$ cat config.mk
export PLATFORM = asap7
export DESIGN_NAME = push_it
export DESIGN_NICKNAME = d
export VERILOG_FILES = /design/src/rtl/push_it.sv
export SDC_FILE = /design/constraint.sdc
export NUM_CORES = 1
export LEC_CHECK = 0
export ABC_AREA = 1
export ABC_CLOCK_PERIOD_IN_PS = 166
export BUFFER_PORTS_ARGS = -buffer_cell BUFx2_ASAP7_75t_R
export CAP_MARGIN = 20
export CORE_MARGIN = 1
export CORE_UTILIZATION = 54
export CORNER = BC
export CTS_CLUSTER_DIAMETER = 20
export DETAILED_ROUTE_END_ITERATION = 6
export MAX_ROUTING_LAYER = M5
export PLACE_DENSITY = 0.78
export SYNTH_ARGS = -nofsm -noshare
export SYNTH_HDL_FRONTEND = slang
export SYNTH_SLANG_ARGS = --single-unit
$ cat constraint.sdc
# times in ps, capacitances in fF
create_clock -name clk -period 166 [get_ports clk]
set_clock_uncertainty 20 [all_clocks]
set_input_delay 49.8 -clock clk [delete_from_list [all_inputs] [get_ports clk]]
set_output_delay 49.8 -clock clk [all_outputs]
set_load 2 [all_outputs]
$ cat src/rtl/push_it.sv
// Serialises trigger and cycle events into 7-byte records for a byte sink.
// Each event type has a one-deep holding register; trigger records go first.
module push_it (
  input  logic        clk,
  input  logic        rst_n,
  input  logic        trigready,
  input  logic        cycleready,
  input  logic [17:0] trignum,
  input  logic [17:0] cyclenum,
  input  logic [35:0] timenum,
  input  logic        busy,
  output logic [7:0]  data,
  output logic        write
);

  typedef enum logic {IDLE, SEND} state_t;

  state_t      state_reg, state_next;
  logic [2:0]  idx_reg, idx_next;
  logic        last_reg, last_next;
  logic [55:0] rec_reg, rec_next;
  logic [7:0]  data_reg, data_next;
  logic        write_reg, write_next;
  logic [53:0] trig_hold_reg, trig_hold_next;
  logic [53:0] cyc_hold_reg, cyc_hold_next;
  logic        trig_pend_reg, trig_pend_next;
  logic        cyc_pend_reg, cyc_pend_next;
  logic        load_trig, load_cyc;

  // Byte view of the current record, MSB first; slot 7 is never selected.
  logic [7:0]  rec_byte [0:7];

  generate
    for (genvar gi = 0; gi < 8; gi++) begin : g_bytes
      if (gi < 7) begin : g_real
        assign rec_byte[gi] = rec_reg[55 - 8*gi -: 8];
      end else begin : g_pad
        assign rec_byte[gi] = 8'h00;
      end
    end
  endgenerate

  always_comb begin
    state_next = state_reg;
    idx_next   = idx_reg;
    last_next  = last_reg;
    rec_next   = rec_reg;
    data_next  = data_reg;
    write_next = 1'b0;
    load_trig  = 1'b0;
    load_cyc   = 1'b0;

    case (state_reg)
      IDLE: begin
        if (trig_pend_reg) begin
          load_trig  = 1'b1;
          rec_next   = {2'b01, trig_hold_reg};
          idx_next   = 3'd0;
          last_next  = 1'b0;
          state_next = SEND;
        end else if (cyc_pend_reg) begin
          load_cyc   = 1'b1;
          rec_next   = {2'b10, cyc_hold_reg};
          idx_next   = 3'd0;
          last_next  = 1'b0;
          state_next = SEND;
        end
      end
      SEND: begin
        // The cycle after b6 is spent returning to IDLE, guaranteeing a gap.
        if (last_reg) begin
          state_next = IDLE;
          idx_next   = 3'd0;
          last_next  = 1'b0;
        end else if (!busy) begin
          data_next  = rec_byte[idx_reg];
          write_next = 1'b1;
          if (idx_reg == 3'd6) begin
            last_next = 1'b1;
          end else begin
            idx_next = idx_reg + 3'd1;
          end
        end
      end
      default: state_next = IDLE;
    endcase
  end

  // A holding register accepts a new event when empty or being emptied now.
  always_comb begin
    trig_hold_next = trig_hold_reg;
    trig_pend_next = trig_pend_reg & ~load_trig;
    cyc_hold_next  = cyc_hold_reg;
    cyc_pend_next  = cyc_pend_reg & ~load_cyc;
    if (trigready && (!trig_pend_reg || load_trig)) begin
      trig_hold_next = {trignum, timenum};
      trig_pend_next = 1'b1;
    end
    if (cycleready && (!cyc_pend_reg || load_cyc)) begin
      cyc_hold_next = {cyclenum, timenum};
      cyc_pend_next = 1'b1;
    end
  end

  always_ff @(posedge clk or negedge rst_n) begin
    if (!rst_n) begin
      state_reg     <= IDLE;
      idx_reg       <= 3'd0;
      last_reg      <= 1'b0;
      rec_reg       <= 56'd0;
      data_reg      <= 8'h00;
      write_reg     <= 1'b0;
      trig_hold_reg <= 54'd0;
      cyc_hold_reg  <= 54'd0;
      trig_pend_reg <= 1'b0;
      cyc_pend_reg  <= 1'b0;
    end else begin
      state_reg     <= state_next;
      idx_reg       <= idx_next;
      last_reg      <= last_next;
      rec_reg       <= rec_next;
      data_reg      <= data_next;
      write_reg     <= write_next;
      trig_hold_reg <= trig_hold_next;
      cyc_hold_reg  <= cyc_hold_next;
      trig_pend_reg <= trig_pend_next;
      cyc_pend_reg  <= cyc_pend_next;
    end
  end

  assign data  = data_reg;
  assign write = write_reg;

endmodule

# Yosys cells after proc, flatten, opt, wreduce, memory -nomap -nowiden
# Index checks and enable logic that the tools add are counted.
classes:
  n_addsub: 1
  n_lt_le_gt_ge: 1
  eq_ne: 4
  mux: 30
  bitwise: 8
  n_reduce_logical: 10
ops:
  columns: ["op", "n"]
  rows:
  - ["56-bit two-way mux", 2]
  - ["8-bit binary-select mux with 3-bit select", 1]
  - ["1-bit two-way mux", 17]
  - ["8-bit two-way mux", 2]
  - ["3-bit two-way mux", 5]
  - ["3-bit != test, second input constant", 2]
  - ["3-bit case mux with 2 select lines", 1]
  - ["3-bit AND reduction", 2]
  - ["1-bit inverter", 5]
  - ["4-bit greater-or-equal comparator, second input constant", 1]
  - ["3-bit inverter with 4-bit output", 1]
  - ["1-bit case mux with 2 select lines", 2]
  - ["3-bit by 1-bit adder with 3-bit output, second input constant", 1]
  - ["3-bit equality test, second input constant", 1]
  - ["3-bit by 2-bit != test with 1-bit output, second input constant", 1]
  - ["1-bit bitwise AND", 2]
  - ["1-bit logical AND", 2]
  - ["1-bit zero test", 2]
  - ["1-bit logical OR", 2]
  - ["2-bit AND reduction", 1]
  - ["2-bit nonzero test", 1]
word_totals:
  reg_bits: 180
  input_bits: 77
  word_cells: 64

# Logic depth before layout (Yosys ltp)
# Gate-level depths: netlist of run 1.
logic_depth:
  word_depth: 6
  ltp_mapped: 7
  ltp_nobuf: 6

# Worst setup path before layout of run 1
# OpenSTA, ideal clock, no wires.
synth_path:
  path_type: "reg-to-reg"
  startpoint: "register state_reg"
  endpoint: "register data_reg[0] (netlist: data[0])"
  setup_ps: 15.1
  t_arrival_ps: 150.2
  required_time_ps: 130.9
  path_slack_ps: -19.3
  path_stages_with_launch: 7
  path_cell_list: "DFFASRHQNx1 -> INVx3 -> NAND2x2 -> NOR2x2 -> BUFx6f -> NOR2x1 -> AOI21x1"
synth_between:
  elab_chain_len: 1
synth_lines:
  columns: ["element", "line", "rtl"]
  rows:
  - ["start, declared", "18", "state_t state_reg, state_next;"]
  - ["start signal, assigned", "118", "state_reg <= state_next;"]
  - ["3-bit AND reduction (no line)", null, null]
  - ["end signal, assigned", "122", "data_reg <= data_next;"]
  - ["end, declared", "22", "logic [7:0] data_reg, data_next;"]
# Every way passes these cells.
# A chain may end at the register's enable or synchronous reset.

# Final worst setup path of run 1
layout_path:
  startpoint: "register data_reg[0] (netlist: data[0])"
  endpoint: "output data[0]"
layout_lines:
  columns: ["element", "line", "rtl"]
  rows:
  - ["end, declared", "12", "output logic [7:0] data,"]
# No word-level cell between the ends.

==> results.txt, run 1 <==
----------------------------------------------------
[Critical path]
  Biggest fanout along the worst timing path ... 2
  Capturing element type of the critical path ... output pin
  Critical-path cell list ... INVx2 > BUFx6f
  Delay of the slowest critical-path stage ... around 45 ps
  Category of the critical setup timing path ... reg -> out
  Start point of the critical path ... data[0]
  Critical path's slowest cell ... DFFASRHQNx1_ASAP7_75t_R
  Launch instance of the worst register-to-register path ... state_reg
  Buffer and inverter count on the worst path ... 2
  Startpoint kind of the worst setup timing path ... register
  Largest delay contributor family on the critical path ... flip-flops
  Required time of the worst setup path ... between 90 and 100 ps
  Data arrival at the endpoint of the critical path ... roughly 140 ps

[Timing]
  Worst-Margin Slew ... 56.41 ps
  Max Transition Viols Final ... 0
  Final period util ... 1.244
  Final Worst Setup Slack ... -40.46 ps
  Total count of hold-check failures in the final report ... 0
  Final period demand of the worst path ... 206.5 ps
  RSZ-0062 raised after global routing ... yes
  Worst slew margin relative to its limit ... 0.8237
  Max Freq ... 4.844 GHz
  Setup violation total in the final timing report ... 186

[Cells and area]
  Nets ... 1552
  Antenna diodes ... 0
  Share of cells above drive strength 1 ... 0.3992
  Most common cell after layout, fill and taps aside ... BUFx2_ASAP7_75t_R
  Max reg flops ... 56
  Area grow syn2layout ... 47.73%
  Commonest cells after routing, fill and taps aside ... 283 x BUFx2_ASAP7_75t_R, 180 x DFFASRHQNx1_ASAP7_75t_R, 180 x TIEHIx1_ASAP7_75t_R
  Seq. cell area ... 68.23 µm²
  Area of the multi-input gates ... 54.95 µm²
  Filler cell count in the final layout ... 788

[Clock network]
  Level count of the clock H-tree ... 4
  CTS max path bufs ... 2
  CTS tree ... done
  Clock Tree Root ... BUFx4_ASAP7_75t_R
  Clock net sink count ... 180
  Clk Latency, worst-skew pair ... 65 ps
  Number of buffers created by CTS ... 17
  Clock Pin Slew Worst Setup and Hold Paths ... 15 ps

[Routing]
  Drt first-iter violations ... approximately 220
  Via-per-instance ratio ... 6.706
  Total wire length ... 3748 µm
  Number of remaining DRC errors ... 0
  Total number of vias ... 10740
  Drt first pass iters ... 4
  WL/cell ... approximately 2.3 µm
  Number of routed nets with antenna violations ... 0

[Global routing]
  Pin count of the biggest net entering global routing ... 26
  Total global routing overflow ... 0
  Number of global-route vias before repair ... around 10000
  Global-route wire length before repair ... 5308 µm
  Global routing usage summed across all routing layers ... 0.1808

[Power and ir drop]
  Leak Pwr ... about 110 nW
  Power density over the cells ... slightly below 50000 nW/µm²
  Worst IR Drop VDD ... between 15 and 20 mV
  Total power ... 0.009324 W

[Placement]
  Pre-CTS WS ... -20.91 ps
  Number of port buffers ... between 80 and 90
  Global placer's final weighted congestion ... ~0.62
  Estimated wirelength of the detail-placed design ... around 1800 µm

[Synth]
  Share of the synthesized area in the top cell type ... 0.5221
  Post-Synthesis Cell Area ... 130.7 µm²
  Flip-flop and latch count after synthesis ... 180
  Yosys cell types ... 25
  Leading cell types by total area after synthesis ... DFFASRHQNx1_ASAP7_75t_R 52%, OAI21x1_ASAP7_75t_R 12%, NAND2x1_ASAP7_75t_R 6.2%
  Yosys Warn Count ... 1
  Avg Inst Size Synth ... between 0.1 and 0.15 µm²
  Synth Instances ... ~900
  Sequential-to-total area share from yosys stat ... 0.5221
  Most area-hungry cell type in the Yosys netlist ... DFFASRHQNx1_ASAP7_75t_R

[Run status]
  Result of the run ... finished with violations
  Violations in the final reports ... setup timing

[Floorplanning]
  Width of the die ... 17.56 µm
  Initial core utilization ... 0.5479
  Total die area ... approximately 310 µm²
  Boundary pin count ... 86
  Overall die height ... 17.56 µm
  Number of core rows ... 57
  Core area ... around 240 µm²

[Run]
  Max cap viols ... 0

[Hold path]
  Hold path startpoint ... timenum[14]
  Min-delay worst type ... in -> reg

----------------------------------------------------
## cell usage after synthesis, drive strengths merged
master     instances
AND2               8
AOI21             22
OAI21            136
NAND3              1
NOR3               1
AOI22             54
NAND2             95
NOR2              82
AO22               1
AO21              57
INV              184
AND3              10
TIEHI              1
DFFASRHQN        180
BUF               50
OA21               2
OR2                1
## cell families (layout without fill, tap and decap cells)
| family | count (synthesis) | in the layout | share of synthesized area |
|---|---|---|---|
| AOI/OAI and AO/OA | 272 | 273 | 0.2420 |
| buffers and inverters | 234 | 656 | 0.1005 |
| other | 1 | 180 | 0.0003347 |
| DFF | 180 | 180 | 0.5221 |
| and+or+nand+nor | 198 | 199 | 0.1350 |
## worst paths after layout
kind                            depth (start not counted)  slack (ps)                end
worst max-delay path                                    2         -40            data[0]
worst min-delay path                                    4           2  trig_hold_reg[14]
worst max register to register                          8         -34   cyc_hold_reg[39]
worst min register to register                          1          18        rec_reg[11]
max in group asynchronous                               3          87        rec_reg[12]
min in group asynchronous                               3           6         rec_reg[0]
## metal layers
metal | vias to the layer above | wire length (µm) | global-route usage
M7 | - | 0 | -
M6 | 0 | 0 | -
M5 | 0 | 140 | 0.03320
M4 | 122 | 412 | 0.02438
M3 | 937 | 2106 | 0.3153
M2 | 5913 | 1089 | 0.2997
M1 | 3771 | - | -
## tightest hold or removal path: stages
cell and delay [ps]:
BUFx2_ASAP7_75t_R 11, BUFx2_ASAP7_75t_R 12, BUFx2_ASAP7_75t_R 13, AO21x1_ASAP7_75t_R 14
## metrics by stage
stage	util	TNS, ps	instances	instance area [µm²]	hold WS (ps)
2_1_floorplan	-	-1353	1064	139.6	12.90
3_3_place_gp	0.6308	-2024	1275	150.5	18.71
3_5_place_dp	0.6308	-2196	1275	150.5	19.08
4_1_cts	0.7888	-3354	1569	188.1	0.02573
5_1_grt	0.8094	-5096	1602	193.1	0.3006
6_report	0.8094	-4834	1602	193.1	1.788
## area by class of cell
cell class,count,area share
sequential,180,0.3534
clock buffer,24,0.02326
clock inverter,8,0.004985
inverter,184,0.04327
tie,180,0.04078
tap,114,0.01722
multi-input combinational,472,0.2846
timing repair buffer,440,0.2324
## power by group
group          internal (W)  switching, W  leakage [nW]
Combinational       0.00211       0.00251          87.6
Clock              0.000770      0.000654          4.75
Sequential          0.00269      0.000586          20.5
## timing repair
item                                   4_1_cts  5_1_grt
gates resized for setup                    219       59
setup endpoints to repair                  184      186
gates cloned                                37        2
setup buffers                               49       11
pin swaps                                   37       31
endpoints found under the hold margin      124       36
hold buffers                               178       29
No activity file was read; power rests on OpenSTA's default activity.
==> run 2, diff against run 1 <==
--- a/config.mk
+++ b/config.mk
@@ -10,12 +10,14 @@
 export BUFFER_PORTS_ARGS = -buffer_cell BUFx2_ASAP7_75t_R
 export CAP_MARGIN = 20
 export CORE_MARGIN = 1
-export CORE_UTILIZATION = 54
+export CORE_UTILIZATION = 55
 export CORNER = BC
+export CTS_BUF_LIST = BUFx2_ASAP7_75t_R BUFx4_ASAP7_75t_R BUFx8_ASAP7_75t_R
 export CTS_CLUSTER_DIAMETER = 20
+export CTS_CLUSTER_SIZE = 12
 export DETAILED_ROUTE_END_ITERATION = 6
 export MAX_ROUTING_LAYER = M5
-export PLACE_DENSITY = 0.78
+export PLACE_DENSITY = 0.79
 export SYNTH_ARGS = -nofsm -noshare
 export SYNTH_HDL_FRONTEND = slang
 export SYNTH_SLANG_ARGS = --single-unit
==> run 2 against run 1 <==
- the flow still finishes with violations (setup timing)
- via count fell by 9.5%
- sequential cell count did not move
- power fell by 7.0%
- critical path type is now reg -> reg
- largest power group unchanged
- highest routed layer unchanged
==> results.txt, run 2 (synthesis gave the netlist of run 1 again) <==
----------------------------------------------------
[Cells and area]
  Nets ... 1476 (-4.9%)
  Area grow syn2layout ... 40.06%
  Share of cells above drive strength 1 ... 0.3759 (-0.02331)
  Post-route cell area ... 183.0 µm² (-5.2%)
  Area of the multi-input gates ... 56.03 µm² (+2.0%)
  Commonest cells after routing, fill and taps aside ... 236 x BUFx2_ASAP7_75t_R, 180 x DFFASRHQNx1_ASAP7_75t_R, 180 x TIEHIx1_ASAP7_75t_R
  Seq. cell area ... 68.23 µm² (unchanged)
  End-of-flow core utilization ... 0.7894 (-0.02004)
  Filler cell count in the final layout ... 887 (+13%)
  Antenna diodes ... 0 (unchanged)
  Most common cell after layout, fill and taps aside ... BUFx2_ASAP7_75t_R
  Max reg flops ... 56 (unchanged)

[Hold path]
  Worst Hold Depth ... 5 (+1)
  Hold path startpoint ... cyclenum[7]
  Min-delay worst type ... in -> reg
  Hold path endpoint ... cyc_hold_reg[43]

[Routing]
  Number of routed nets with antenna violations ... 0 (unchanged)
  Number of remaining DRC errors ... 0 (unchanged)
  Total number of vias ... 9719 (-9.5%)
  Via-per-instance ratio ... 6.386 (-4.8%)
  WL/cell ... 1.951 µm (-17%)
  Total wire length ... 2970 µm (-21%)
  Drt first-iter violations ... 185 (-14%)
  Drt first pass iters ... 4 (unchanged)

[Placement]
  Estimated wirelength of the detail-placed design ... 1786 µm (-0.69%)
  Number of port buffers ... 85 (unchanged)
  Post-placement cell area ... 151.2 µm² (+0.50%)
  Global placer's final weighted congestion ... 0.6042 (-2.6%)
  Pre-CTS WS ... -22.26 ps (-1.356 ps)

[Run status]
  Result of the run ... finished with violations
  Violations in the final reports ... setup timing

[Critical path]
  Worst-case register-to-register setup slack ... -36 ps (-2 ps)
  Largest delay contributor family on the critical path ... buffers and inverters
  Depth of the most critical reg-to-reg path ... 6 (-2)
  Buffer and inverter count on the worst path ... 3 (+1)
  Delay of the slowest critical-path stage ... 49 ps (+4 ps)
  Critical-path cell list ... BUFx3 > OA21x2 > BUFx6f > BUFx12f > NOR2x2 > AO21x1
  Startpoint kind of the worst setup timing path ... register
  Critical path's slowest cell ... DFFASRHQNx1_ASAP7_75t_R
  Category of the critical setup timing path ... reg -> reg
  Capturing element type of the critical path ... register
  Biggest fanout along the worst timing path ... 8 (+6)
  Terminus of the critical flop-to-flop path ... trig_hold_reg[36]
  Launch instance of the worst register-to-register path ... state_reg
  Data arrival at the endpoint of the critical path ... 228 ps (+91 ps)
  Required time of the worst setup path ... 191 ps (+95 ps)

[Timing]
  Final Worst Setup Slack ... -36.44 ps (+4.020 ps)
  Setup violation total in the final timing report ... 185 (-0.54%)
  RSZ-0062 raised after global routing ... yes
  Max Transition Viols Final ... 0 (unchanged)
  Max Freq ... 4.940 GHz (+2.0%)
  Total count of hold-check failures in the final report ... 0 (unchanged)
  Final period demand of the worst path ... 202.4 ps (-4.020 ps)
  Final period util ... 1.220 (-0.02422)
  Worst-Margin Slew ... 75.35 ps (+18.93 ps)
  Worst slew margin relative to its limit ... 0.7645 (-0.05916)

[Run]
  Max cap viols ... 0 (unchanged)

[Floorplanning]
  Core area ... 231.9 µm² (-2.8%)
  Overall die height ... 17.41 µm (-0.81%)
  Width of the die ... 17.41 µm (-0.81%)
  Boundary pin count ... 86 (unchanged)
  Total die area ... 303.2 µm² (-1.6%)
  Number of core rows ... 56 (-1.8%)
  Initial core utilization ... 0.5636 (+0.01568)

[Power and ir drop]
  Worst IR Drop VDD ... 18.22 mV (+4.9%)
  Power density over the cells ... 47360 nW/µm² (-1.9%)
  Leak Pwr ... 97.72 nW (-13%)

[Global routing]
  Total global routing overflow ... 0 (unchanged)
  Global-route wire length before repair ... 4685 µm (-12%)
  Number of global-route vias before repair ... 9009 (-9.6%)
  Global routing usage summed across all routing layers ... 0.1584 (-0.02241)
  Pin count of the biggest net entering global routing ... 40 (+54%)

[Clock network]
  Level count of the clock H-tree ... 4 (unchanged)
  Clock net sink count ... 180 (unchanged)
  Clock Tree Root ... BUFx4_ASAP7_75t_R
  CTS tree ... done
  CTS max path bufs ... 2 (unchanged)
  Clock Pin Slew Worst Setup and Hold Paths ... 17 ps (+2 ps)
  Number of buffers created by CTS ... 17 (unchanged)
  Clk Latency, worst-skew pair ... 64 ps (about the same)

----------------------------------------------------
-- run 2: routing by layer --
metal / vias to the layer above / track usage / wire length, µm / part of all wire
M1: 3618 / - / - / -
M2: 5341 / 0.2779 / 970 / 0.33
M3: 678 / 0.2644 / 1602 / 0.54
M4: 82 / 0.02469 / 316 / 0.11
M5: 0 / 0.02527 / 81 / 0.027
M6: 0 / - / 0 / 0
M7: - / - / 0 / 0
-- run 2: power by group --
part	internal (W)	switching, W
combinational	0.00192	0.00233
clock	0.000520	0.000612
sequential	0.00269	0.000591
-- run 2: worst max-delay path by stage --
stage | startpoint | endpoint | slack (ps) | cells after the start
2_1_floorplan | state_reg | data[0] | -17 | 6
3_3_place_gp | state_reg | cyc_hold_reg[9] | -22 | 7
3_5_place_dp | trig_pend_reg | cyc_hold_reg[4] | -22 | 7
4_1_cts | data[6] | data[6] | -35 | 2
5_1_grt | data[6] | data[6] | -40 | 2
6_report | state_reg | trig_hold_reg[36] | -36 | 6
-- run 2: cell type report --
cell class                      count  share of cell area
Clock buffer                       18             0.01681
Multi-Input combinational cell    473              0.3061
Tap cell                          112             0.01784
Timing Repair Buffer              363              0.1917
Inverter                          184             0.04524
Tie cell                          180             0.04301
Clock inverter                     12            0.006452
Sequential cell                   180              0.3728
-- run 2: worst min-delay path: cells and delay by family --
family          cells  cell delay (ps)
compound gates      1                6
buf+inv             4               41
-- run 2: what timing repair did --
item | in CTS | in global routing
hold buffers | 151 | 9
pin swaps | 33 | 25
endpoints found under the hold margin | 171 | 9
setup endpoints to repair | 187 | 187
setup buffers | 14 | 17
cloned | 23 | 2
resized for setup | 200 | 50
-- run 2: stage by stage --
step                      hold slack [ps]  power, W  TNS [ps]  std cells
final                              0.7445  0.008668     -4845       1522
after global routing               0.1381  0.008927     -5287       1522
after CTS                          0.2675  0.008532     -3750       1501
after detailed placement            19.03  0.006695     -2265       1283
after global placement              18.65  0.006648     -2127       1283
after floorplan                     12.90  0.006146     -1353       1064
==> run 3, diff against run 2 <==
--- a/config.mk
+++ b/config.mk
@@ -6,7 +6,7 @@
 export NUM_CORES = 1
 export LEC_CHECK = 0
 export ABC_AREA = 1
-export ABC_CLOCK_PERIOD_IN_PS = 166
+export ABC_CLOCK_PERIOD_IN_PS = 220
 export BUFFER_PORTS_ARGS = -buffer_cell BUFx2_ASAP7_75t_R
 export CAP_MARGIN = 20
 export CORE_MARGIN = 1
@@ -17,7 +17,7 @@
 export CTS_CLUSTER_SIZE = 12
 export DETAILED_ROUTE_END_ITERATION = 6
 export MAX_ROUTING_LAYER = M5
-export PLACE_DENSITY = 0.79
+export PLACE_DENSITY = 0.76
 export SYNTH_ARGS = -nofsm -noshare
 export SYNTH_HDL_FRONTEND = slang
 export SYNTH_SLANG_ARGS = --single-unit
==> constraint.sdc (replaced) <==
# times in ps, capacitances in fF
create_clock -name clk -period 220 [get_ports clk]
set_clock_uncertainty 20 [all_clocks]
set_input_delay 66 -clock clk [delete_from_list [all_inputs] [get_ports clk]]
set_output_delay 66 -clock clk [all_outputs]
set_load 2 [all_outputs]
==> run 3 against run 2 <==
- the run now ends clean
- hold slack improved by 2.6 ps
- design area fell by 14%
- clock power is 20% lower
- routed wire length fell by 21%
- via count shrank 13%
- utilization shrank 11 points
- register-to-register slack improved by 48 ps
- non-clock buffer count fell by 168
==> results.txt, run 3 (synthesis gave the netlist of run 1 again) <==
----------------------------------------------------
[Run status]
  Result of the run ... finished, final reports clean

[Placement]
  Number of port buffers ... 85 (unchanged)
  Total instance count after detailed placement ... 1244 (-3.0%)
  Estimated wirelength of the detail-placed design ... 1707 µm (-4.4%)
  Global placer's final weighted congestion ... 0.6131 (+1.5%)

[Critical path]
  Required time of the worst setup path ... 134 ps (-57 ps)
  Critical path's slowest cell ... DFFASRHQNx1_ASAP7_75t_R
  Delay of the slowest critical-path stage ... 43 ps (-6 ps)
  Startpoint kind of the worst setup timing path ... register
  Capturing element type of the critical path ... output pin
  Launch instance of the worst register-to-register path ... trig_pend_reg
  Data arrival at the endpoint of the critical path ... 129 ps (-99 ps)
  Worst-case register-to-register setup slack ... 12 ps (+48 ps)
  Depth of the most critical reg-to-reg path ... 7 (+1)
  Terminus of the critical flop-to-flop path ... cyc_hold_reg[27]
  Category of the critical setup timing path ... reg -> out
  Critical-path cell list ... INVx2 > BUFx2
  Biggest fanout along the worst timing path ... 2 (-6)

[Global routing]
  Global routing usage summed across all routing layers ... 0.1283 (-0.03010)
  Pin count of the biggest net entering global routing ... 36 (-10%)
  Global-route wire length before repair ... 3915 µm (-16%)
  Total global routing overflow ... 0 (unchanged)
  Grt M4 use ... 0.02352 (-0.001163)
  M3 usage ... 0.2046 (-0.05978)
  GR M2 Demand/Resource ... 0.2339 (-0.04401)
  Top Usage Layer GRT ... M2
  Number of global-route vias before repair ... 8131 (-9.7%)

[Run]
  Max cap viols ... 0 (unchanged)

[Cells and area]
  Area of the multi-input gates ... 49.30 µm² (-12%)
  Seq. cell area ... 68.23 µm² (unchanged)
  Filler cell count in the final layout ... 1212 (+37%)
  Max reg flops ... 56 (unchanged)
  Commonest cells after routing, fill and taps aside ... 180 x DFFASRHQNx1_ASAP7_75t_R, 180 x TIEHIx1_ASAP7_75t_R, 171 x INVx1_ASAP7_75t_R
  Post-layout instance count excluding filler cells ... 1352 (-11%)
  End-of-flow core utilization ... 0.6780 (-0.1114)
  Antenna diodes ... 0 (unchanged)
  Nets ... 1305 (-12%)
  Share of cells above drive strength 1 ... 0.2056 (-0.1702)
  Area grow syn2layout ... 20.31%

[Timing]
  Setup violation total in the final timing report ... 0 (-100%)
  Max Freq ... between 4 and 5 GHz
  Max Transition Viols Final ... 0 (unchanged)
  Worst-Margin Slew ... 86.59 ps (+11.24 ps)
  Final-layout setup total negative slack ... 0 ps (+4845 ps)
  RSZ-0062 raised after global routing ... yes
  Worst slew margin relative to its limit ... 0.7294 (-0.03514)
  Final period demand of the worst path ... 214.6 ps
  Final period util ... 0.9757
  Total count of hold-check failures in the final report ... 0 (unchanged)

[Power and ir drop]
  Logic pwr share ... 0.433 (-0.058)
  Share of total power in sequential cells ... 0.412 (+0.033)
  Power density over the cells ... 37180 nW/µm² (-21%)
  Worst IR Drop VDD ... 11.68 mV (-36%)
  Internal power contribution ... 0.003510 W (-32%)
  Psw ... 0.002336 W (-34%)
  Switching portion of total power ... 0.3996 (-0.008093)
  Share of power burned in the clock network ... 0.155 (+0.024)
  Leak Pwr ... 67.94 nW (-30%)

[Clock network]
  Clock Tree Root ... BUFx4_ASAP7_75t_R
  Clk Latency, worst-skew pair ... 60 ps (-4 ps)
  Number of buffers created by CTS ... 17 (unchanged)
  Clock Pin Slew Worst Setup and Hold Paths ... 16 ps (about the same)
  CTS tree ... done
  CTS max path bufs ... 2 (unchanged)
  Clock net sink count ... 180 (unchanged)
  Level count of the clock H-tree ... 4 (unchanged)

[Floorplanning]
  Initial core utilization ... 0.5636 (unchanged)
  Boundary pin count ... 86 (unchanged)
  Width of the die ... 17.41 µm (unchanged)
  Number of core rows ... 56 (unchanged)
  Total die area ... 303.2 µm² (unchanged)
  Overall die height ... 17.41 µm (unchanged)
  Core area ... 231.9 µm² (unchanged)

[Routing]
  Via-per-instance ratio ... 6.251 (-2.1%)
  WL/cell ... 1.728 µm (-11%)
  Total wire length ... 2336 µm (-21%)
  Drt first pass iters ... 3 (-1)
  Drt first-iter violations ... 141 (-24%)
  Number of remaining DRC errors ... 0 (unchanged)
  Number of routed nets with antenna violations ... 0 (unchanged)
  Total number of vias ... 8452 (-13%)

[Hold path]
  Min-delay worst type ... in -> async

----------------------------------------------------
## run 3: worst max-delay path by stage
stage | startpoint | to | slack (ps) | cells past startpoint
floorplan | trigready | trig_hold_reg[33] | 30 | 5
global placement | trigready | trig_hold_reg[14] | 23 | 5
detailed placement | trig_pend_reg | cyc_hold_reg[27] | 18 | 7
CTS | data[7] | data[7] | 1 | 2
global route | data[7] | data[7] | -0.2 | 2
finish | data[3] | data[3] | 5 | 2
## run 3: layout make-up
type	instances	area share
Clock inverter	10	0.005564
Timing Repair Buffer	195	0.1005
Clock buffer	21	0.02291
Inverter	184	0.05258
Sequential cell	180	0.4340
Tap cell	112	0.02077
Tie cell	180	0.05008
Multi-Input combinational cell	470	0.3135
## run 3: worst max-delay path: cells and delay by family (launching register included)
kind / cells / cell delay, ps
buf+inv: 2 / 25
flops: 1 / 43
## run 3: power groups by stage
stage | logic [W] | registers [W] | clock network, W
2_1_floorplan | 0.00223 | 0.00237 | 0
5_1_grt | 0.00267 | 0.00244 | 0.000943
3_5_place_dp | 0.00247 | 0.00243 | 0
3_3_place_gp | 0.00245 | 0.00243 | 0
6_report | 0.00253 | 0.00241 | 0.000905
4_1_cts | 0.00252 | 0.00240 | 0.000910
## run 3: metrics by stage
step,total power [W],hold slack (ps),instance area (µm²),setup WS [ps]
6_report,0.005846,3.321,157.2,5.354
5_1_grt,0.006051,0.9718,157.2,-0.1930
4_1_cts,0.005830,4.402,156.8,1.177
3_5_place_dp,0.004908,18.96,146.9,17.97
3_3_place_gp,0.004875,18.70,146.9,22.63
2_1_floorplan,0.004602,17.71,138.5,29.76
## run 3: layer usage
layer  vias to the layer above  wire (µm)
M5                           0         61
M2                        4674        891
M1                        3275          -
M7                           -          0
M4                          63        181
M3                         440       1202
M6                           0          0
## run 3: what timing repair did
action,4_1_cts,5_1_grt
hold buffers,74,0
endpoints found under the hold margin,130,0
setup buffers,0,3
gates resized for setup,0,11
endpoints found under the setup margin,0,8
